**src/rtl/down_timer_pkg.sv**
```systemverilog
// Shared types and defaults for the loadable down-counting timer.
package down_timer_pkg;
   typedef enum logic {IDLE, RUN} timer_state_e;
   localparam int DEFAULT_WIDTH = 5;
endpackage

```
**src/rtl/down_timer.sv**
```systemverilog
// Loadable, enabled down-counter with one-shot or periodic terminal-count tick.
module down_timer
   import down_timer_pkg::*;
#(
   parameter int WIDTH = DEFAULT_WIDTH
) (
   input  logic             i_clk,
   input  logic             i_rst_n,
   input  logic             in_enable,
   input  logic             in_load,
   input  logic [WIDTH-1:0] i_data,
   input  logic             in_start,
   input  logic             in_periodic,
   output logic [WIDTH-1:0] o_count,
   output logic             o_busy,
   output logic             o_tick
);

   localparam logic [WIDTH-1:0] ZERO = '0;
   localparam logic [WIDTH-1:0] ONE  = {{(WIDTH-1){1'b0}}, 1'b1};

   timer_state_e     r_state, w_state_next;
   logic [WIDTH-1:0] r_count, w_count_next;
   logic [WIDTH-1:0] r_reload, w_reload_next;
   logic             r_tick, w_tick_next;
   logic             r_busy;

   always_comb begin
      w_state_next  = r_state;
      w_count_next  = r_count;
      w_reload_next = r_reload;
      w_tick_next   = 1'b0;

      if (in_load) begin
         w_reload_next = i_data;
         w_count_next  = i_data;
         w_state_next  = IDLE;
      end else begin
         case (r_state)
            IDLE: begin
               if (in_start && (r_reload != ZERO)) begin
                  w_count_next = r_reload;
                  w_state_next = RUN;
               end
            end
            RUN: begin
               if (in_enable) begin
                  if (r_count == ONE) begin
                     w_tick_next = 1'b1;
                     if (in_periodic) begin
                        w_count_next = r_reload;
                     end else begin
                        w_count_next = ZERO;
                        w_state_next = IDLE;
                     end
                  end else if (r_count != ZERO) begin
                     // Never decrement from zero, so no wrap can occur.
                     w_count_next = r_count - ONE;
                  end else begin
                     w_state_next = IDLE;
                  end
               end
            end
            default: w_state_next = IDLE;
         endcase
      end
   end

   always_ff @(posedge i_clk or negedge i_rst_n) begin
      if (!i_rst_n) begin
         r_state  <= IDLE;
         r_count  <= ZERO;
         r_reload <= ZERO;
         r_tick   <= 1'b0;
         r_busy   <= 1'b0;
      end else begin
         r_state  <= w_state_next;
         r_count  <= w_count_next;
         r_reload <= w_reload_next;
         r_tick   <= w_tick_next;
         r_busy   <= (w_state_next == RUN);
      end
   end

   assign o_count = r_count;
   assign o_busy  = r_busy;
   assign o_tick  = r_tick;

endmodule
```
**config.mk**
```make
export PLATFORM = ihp-sg13g2
export DESIGN_NAME = down_timer
export DESIGN_NICKNAME = d
export VERILOG_FILES = /design/src/rtl/down_timer_pkg.sv /design/src/rtl/down_timer.sv
export SDC_FILE = /design/constraint.sdc
export NUM_CORES = 1
export LEC_CHECK = 0
export BUFFER_PORTS_ARGS = -buffer_cell sg13g2_buf_1
export CAP_MARGIN = 5
export CORE_AREA = 24 24 87 90
export DETAILED_ROUTE_END_ITERATION = 10
export DIE_AREA = 0 0 111 114
export PLACE_DENSITY = 0.67
export SETUP_SLACK_MARGIN = 0.5
export SYNTH_ARGS = -nofsm -noshare
export SYNTH_HDL_FRONTEND = slang
export SYNTH_SLANG_ARGS = --single-unit
```
**constraint.sdc**
```tcl
create_clock -name i_clk -period 0.9 [get_ports i_clk]
set_input_delay 0.09 -clock i_clk [delete_from_list [all_inputs] [get_ports i_clk]]
set_output_delay 0.09 -clock i_clk [all_outputs]
set_load 0.005 [all_outputs]
```
==> results by group, run 1 <==
Timing
  – Max-fanout violation count: 0
  – Final worst-path setup slack: -0.0685 ns
  – Post-layout min period: 0.969 ns
  – Final setup fails: 5
  – Final Skew: 0.00972 ns
  – Slew Viols, Final: 0
  – Hold Fails Final Rpt: 0
  – Final Cycle Share: 1.08
  – RSZ-0062 raised after global routing: true
  – Worst-Margin Slew: 0.179 ns
  – Max Freq: 1030 MHz
  – Slew margin rel.: 0.929
  – Setup TNS: -0.265 ns

Clocking
  – Clock tree buffer depth: 2
  – Cts hold-fix bufs: 0
  – Clock transition at path regs: 0.08 ns
  – Worst skew pair latency: 0.17 ns
  – TritonCTS clock tree: built
  – CTS Root Buffer Type: buf_2
  – CTS HTree Levels: 1
  – CTS Sinks: 12
  – CTS Buf Count: 3

Cells and area
  – Area Growth Syn to Fin: 34.8%
  – # diodes: 0
  – Post-layout util: 0.498
  – Design Area, Final: 1890 sq um
  – Leading cell type in the layout, fill and taps excluded: buf_1
  – Commonest cells after routing, fill and taps aside: 29 x buf_1, 13 x buf_2, 8 x nand2_1, 8 x o21ai_1, 7 x dfrbpq_2
  – Nets: 145
  – Share of post-route cells with drive strength above 1: 0.256

GRT
  – Pin count of the biggest net entering global routing: 9
  – First-pass GRT wire length: 5.19 mm
  – Total GRT Usage: 0.0377
  – Initial antenna violation count: 0
  – Vias in the first global route: 798
  – Gr ovfl total: 0

Power and ir drop
  – P_leak: 128 nW
  – Power Density: 758 nW/um^2
  – Peak supply drop: 0.00425 V
  – Pwr Total: 1.43 mW

Die
  – Core Footprint: 3800 sq um
  – Die X: 111 um
  – Die footprint: 12700 sq um
  – Chip Height: 114 um
  – Row count: 16
  – Io pins: 18
  – Initial core utilization: 0.369
  – Tap Cells: 0

Status
  – Failing checks: negative setup slack
  – Status: complete, but fails checks

Synthesis
  – Synthesized area: 1400 sq um
  – Simple-gate share of the synthesized area: 0.252
  – Syn Area/Cell: 16.3 sq um
  – Distinct cell type count after synthesis: 27
  – Yosys warnings: 1
  – Post-Synthesis Cells: 86
  – Synthesized flop and latch total: 12
  – XOR/XNOR Fraction of Synth Area: 0.0103
  – Mux share of post-synthesis cell area: 0.0646
  – Post-synth net total: 97
  – Sequential area share after synthesis: 0.419
  – Compound-Gate Fraction of Synth Area: 0.191
  – Largest family of logic cells by synthesized area: simple AND/OR/NAND/NOR gates

Hold path
  – Hold crit path type: input port to flop

Setup path
  – Crit Path Max Fanout: 5
  – Critical-path cell list: buf_1 -> nor4_2 -> a21oi_2 -> or3_1 -> o21ai_1
  – Worst Path Arrival: 1.01 ns
  – FF-to-FF setup slack: -0.07 ns
  – CP max-delay cell: dfrbpq_2
  – Worst setup SP type: flop
  – Crit end category: flop
  – Crit path largest cell delay: 0.21 ns
  – WP data required: 0.94 ns
  – Kind of critical path: flop to flop

Route
  – Post-Route WL: 3.21 mm
  – Antenna Nets Post-Route: 0
  – Avg WL per Cell: 24.2 um
  – Number of remaining DRC errors: 0
  – Vias per cell: 6.02
  – Initial drt markers: 47
  – First-pass DRT Iterations: 4
  – Via count: 801

Placement
  – Pre-CTS setup slack: -0.0556 ns
  – Port bufs: 17
  – DP HPWL: 2.54 mm
  – DP Area: 1630 sq um
  – Gpl congestion: 0.507

Job
  – Max-cap violations: 0
[flip-flops by register name, summed over array words and instances (netlist names)]
name      cells
r_reload      5
o_count       5
o_tick        1
o_busy        1
[synth_stat cells]
cell type | count | area [sq um]
a221oi_1 | 6 | 87.1
a21oi_1 | 5 | 45.4
buf_1 | 1 | 7.26
nor4_2 | 2 | 43.5
inv_2 | 1 | 7.26
nand3b_1 | 1 | 12.7
nor3_2 | 1 | 16.3
nand4_1 | 2 | 21.8
nor3_1 | 3 | 27.2
a21oi_2 | 1 | 14.5
o21ai_1 | 8 | 72.6
and2_1 | 3 | 27.2
or3_1 | 1 | 12.7
a21o_1 | 3 | 38.1
inv_1 | 5 | 27.2
nor2b_1 | 1 | 9.07
nand2_1 | 8 | 58.1
nand2b_1 | 4 | 36.3
and3_1 | 1 | 12.7
xnor2_1 | 1 | 14.5
mux2_1 | 5 | 90.7
dfrbpq_1 | 12 | 588
nor2_1 | 5 | 36.3
buf_8 | 2 | 47.2
or4_1 | 2 | 29.0
nor2_2 | 1 | 10.9
a22oi_1 | 1 | 10.8
[kinds of logic after synthesis]
logic type / after synthesis
multiplexers: 5
XOR/XNOR: 1
flip-flops: 12
AO/OA/AOI/OAI: 24
buffers and inverters: 9
AND/OR/NAND/NOR: 35
[path summary, 6_finish.rpt]
check / from / to / depth (start not counted)
hold reg to reg: r_reload[1] / r_reload[1] / 1
max in group asynchronous: i_rst_n / o_tick / 2
hold / removal: i_data[3] / r_reload[3] / 2
setup reg to reg: o_count[2] / o_count[1] / 5
min in group asynchronous: i_rst_n / o_count[4] / 1
setup / recovery: o_count[2] / o_count[1] / 5
[through the flow]
| stage | cells | hold slack [ns] |
|---|---|---|
| after CTS | 128 | 0.101 |
| final | 133 | 0.104 |
| after global routing | 133 | 0.102 |
| after global placement | 117 | 0.292 |
| after floorplan | 86 | 0.187 |
| after detailed placement | 117 | 0.294 |
[worst max-delay path, delay by kind of cell (launching register included)]
family	cells	cell delay, ns
and+or+nand+nor	2	0.35
DFF	1	0.21
AOI/OAI and AO/OA	2	0.19
buffers and inverters	1	0.09
[power by group]
group	switching, mW	internal [mW]	total [mW]
logic	0.166	0.233	0.399
registers	0.0474	0.794	0.842
clock network	0.115	0.0793	0.194
total	0.328	1.11	1.43
[final cells by class]
type / instances / area [sq um]
Multi-Input combinational cell: 65 / 728
Timing Repair Buffer: 46 / 495
Inverter: 6 / 34.5
Clock buffer: 4 / 34.5
Sequential cell: 12 / 601
Fill cell: 242 / 1910
[repair_timing]
item | 4_1_cts | 5_1_grt
setup buffers | 7 | 5
pin swaps | 6 | 5
endpoints found under the setup margin | 25 | 19
resized for setup | 14 | 11
[metal layers]
layer / track usage / part of all wire / vias up / routed length, um
Metal1: - / - / 419 / -
Metal4: 0 / 0.049 / 0 / 156
Metal5: 0 / 0 / - / 0
Metal2: 0.106 / 0.54 / 351 / 1740
Metal3: 0.0526 / 0.41 / 31 / 1320
(Power assumes the default switching activity.)
==> inputs of run 2 (changes only) <==
--- a/config.mk
+++ b/config.mk
@@ -5,12 +5,13 @@
 export SDC_FILE = /design/constraint.sdc
 export NUM_CORES = 1
 export LEC_CHECK = 0
+export ABC_AREA = 1
 export BUFFER_PORTS_ARGS = -buffer_cell sg13g2_buf_1
 export CAP_MARGIN = 5
 export CORE_AREA = 24 24 87 90
 export DETAILED_ROUTE_END_ITERATION = 10
 export DIE_AREA = 0 0 111 114
-export PLACE_DENSITY = 0.67
+export PLACE_DENSITY = 0.64
 export SETUP_SLACK_MARGIN = 0.5
 export SYNTH_ARGS = -nofsm -noshare
 export SYNTH_HDL_FRONTEND = slang
==> results by group, run 2 <==
Status
  – Status: complete, but fails checks
  – Failing checks: negative setup slack

Cells and area
  – Commonest cells after routing, fill and taps aside: 33 x buf_1, 20 x nand2_1, 18 x buf_2
  – Design Area, Final: 1860 sq um
  – Share of post-route cells with drive strength above 1: 0.432
  – Leading cell type in the layout, fill and taps excluded: buf_1
  – Area Growth Syn to Fin: 44.0%
  – Post-layout util: 0.489
  – # diodes: 0
  – Nets: 160

Clocking
  – Clock transition at path regs: 0.09 ns
  – CTS HTree Levels: 1
  – CTS Sinks: 12
  – CTS Root Buffer Type: buf_2
  – Cts hold-fix bufs: 0
  – CTS Buf Count: 3
  – TritonCTS clock tree: built
  – Clock tree buffer depth: 2
  – Worst skew pair latency: 0.18 ns

Die
  – Die X: 111 um
  – Die footprint: 12700 sq um
  – Core Footprint: 3800 sq um
  – Io pins: 18
  – Row count: 16
  – Initial core utilization: 0.339
  – Chip Height: 114 um
  – Tap Cells: 0

Setup path
  – Worst Path Arrival: 1.01 ns
  – Crit path largest cell delay: 0.21 ns
  – CP most frequent cell: nand2_1
  – Worst setup SP type: flop
  – Critical-path cell list: nor3_2 -> nand3_1 -> nand2_2 -> nand3_1 -> nand2_1 -> nand2_1 -> nand2_1
  – Cells on worst reg2reg path: 7
  – WP depth: 7
  – WP data required: 0.96 ns
  – CP top delay family: simple AND/OR/NAND/NOR gates
  – RR Endpoint: o_count[4]
  – End point of the critical path: o_count[4]
  – Crit Path Max Fanout: 5
  – Crit end category: flop
  – FF-to-FF setup slack: -0.05 ns
  – CP max-delay cell: dfrbpq_2
  – Worst path bufs/invs: 0
  – Kind of critical path: flop to flop
  – CP startpoint: o_count[2]
  – R2R Path Start: o_count[2]

Power and ir drop
  – P_leak: 130 nW
  – Peak supply drop: 0.0166 V
  – Power Density: 862 nW/um^2
  – Pwr Total: 1.60 mW

Route
  – Vias per cell: 5.35
  – Number of remaining DRC errors: 0
  – Via count: 792
  – Post-Route WL: 3.15 mm
  – Initial drt markers: 53
  – Avg WL per Cell: 21.3 um
  – Antenna Nets Post-Route: 0
  – First-pass DRT Iterations: 4

Timing
  – Max Freq: 1050 MHz
  – RSZ-0062 raised after global routing: true
  – Slew Viols, Final: 0
  – Final worst-path setup slack: -0.0502 ns
  – Hold_ws: 0.0769 ns
  – Final Cycle Share: 1.06
  – Slew margin rel.: 0.911
  – Worst-Margin Slew: 0.223 ns
  – Post-layout min period: 0.950 ns
  – Setup TNS: -0.217 ns
  – Final setup fails: 6
  – Final Skew: 0.0126 ns
  – Hold Fails Final Rpt: 0
  – Max-fanout violation count: 0

Synthesis
  – Synthesized flop and latch total: 12
  – Top cells by area, synth: dfrbpq_1 46%, nand2_1 17%, nand3_1 5.6%, inv_1 4.2%, nor2_1 3.9%
  – Syn Area/Cell: 13.6 sq um
  – Most common cell in the netlist: nand2_1
  – Post-synth net total: 106
  – Primary FF master, synth: dfrbpq_1
  – Sequential area share after synthesis: 0.456
  – Top-area cell type share of the netlist area: 0.456
  – Yosys warnings: 1
  – Area leader, netlist: dfrbpq_1
  – Synthesized area: 1290 sq um
  – Synth cell count leaders: 31 x nand2_1, 12 x dfrbpq_1, 10 x inv_1, 8 x nand3_1, 7 x nor2_1
  – Distinct cell type count after synthesis: 19
  – Post-Synthesis Cells: 95

Placement
  – Port bufs: 17
  – DP HPWL: 2.20 mm
  – DP Area: 1500 sq um
  – Gpl congestion: 0.490

Hold path
  – Hold crit path type: input port to flop

GRT
  – Total GRT Usage: 0.0353
  – Gr ovfl total: 0
  – Initial antenna violation count: 0
  – Vias in the first global route: 802
  – First-pass GRT wire length: 4.90 mm
  – Pin count of the biggest net entering global routing: 8

Job
  – Max-cap violations: 0
==> run 2: cell types whose count changed after synthesis, sizes merged, moves of 4 or more <==
| cell | change |
|---|---|
| inv | +6 |
| nand2b | -4 |
| nand3 | +8 |
| nor2b | +4 |
| nand2 | +25 |
| o21ai | -4 |
| a221oi | -6 |
==> run 2: through the flow <==
stage / worst slack, ns / instances
after global routing: -0.123 / 148
final: -0.0502 / 148
after global placement: 0.00568 / 120
after CTS: -0.00703 / 145
after detailed placement: -0.00772 / 120
after floorplan: 0.0810 / 95
==> run 2: power by group <==
group          total (mW)  internal, mW  switching, mW
Sequential          0.875         0.829         0.0457
Clock               0.206        0.0795          0.126
Combinational       0.520         0.256          0.264
Total                1.60          1.17          0.436
==> run 2: cell type report <==
type | instances | area [sq um]
clock buffers | 4 | 34.5
inverters | 12 | 90.7
flip-flops and latches | 12 | 608
multi-input cells | 70 | 686
fillers | 243 | 1950
repair buffers | 50 | 439
==> run 2: routing by layer <==
| metal | share of wire | routed length, um | track usage | vias up |
|---|---|---|---|---|
| Metal5 | 0 | 0 | 0 | - |
| Metal4 | 0.030 | 94 | 0 | 0 |
| Metal3 | 0.43 | 1340 | 0.0543 | 21 |
| Metal2 | 0.54 | 1710 | 0.0918 | 356 |
| Metal1 | - | - | - | 415 |
==> run 2: how the worst min path moves through the flow <==
| stage | from | to | slack [ns] | cells past startpoint |
|---|---|---|---|---|
| final | i_data[3] | r_reload[3] | 0.08 | 3 |
| after global routing | i_data[3] | r_reload[3] | 0.07 | 3 |
| after CTS | i_data[3] | r_reload[3] | 0.09 | 3 |
| after detailed placement | i_data[3] | r_reload[3] | 0.28 | 3 |
| after global placement | i_data[1] | r_reload[1] | 0.28 | 3 |
| after floorplan | i_rst_n | o_count[4] | 0.19 | 0 |
==> run 2: kinds of logic (layout without fill, tap and decap cells) <==
logic type | after synthesis | after routing | synth area share
multiplexers | 2 | 2 | 0.0281
AO/OA/AOI/OAI | 10 | 10 | 0.0731
flip-flops | 12 | 12 | 0.456
AND/OR/NAND/NOR | 57 | 57 | 0.364
XOR/XNOR | 1 | 1 | 0.0113
buffers and inverters | 13 | 66 | 0.0675
==> run 2: tightest hold or removal path, cell delays in order <==
cell and delay [ns]:
buf_1 0.05, nand2_1 0.05, o21ai_1 0.04
==> run 2: what timing repair did <==
action | 4_1_cts | 5_1_grt
endpoints found under the hold margin | 0 | 0
endpoints found under the setup margin | 19 | 19
resized for setup | 34 | 13
setup buffers | 21 | 3
pin swaps | 6 | 3
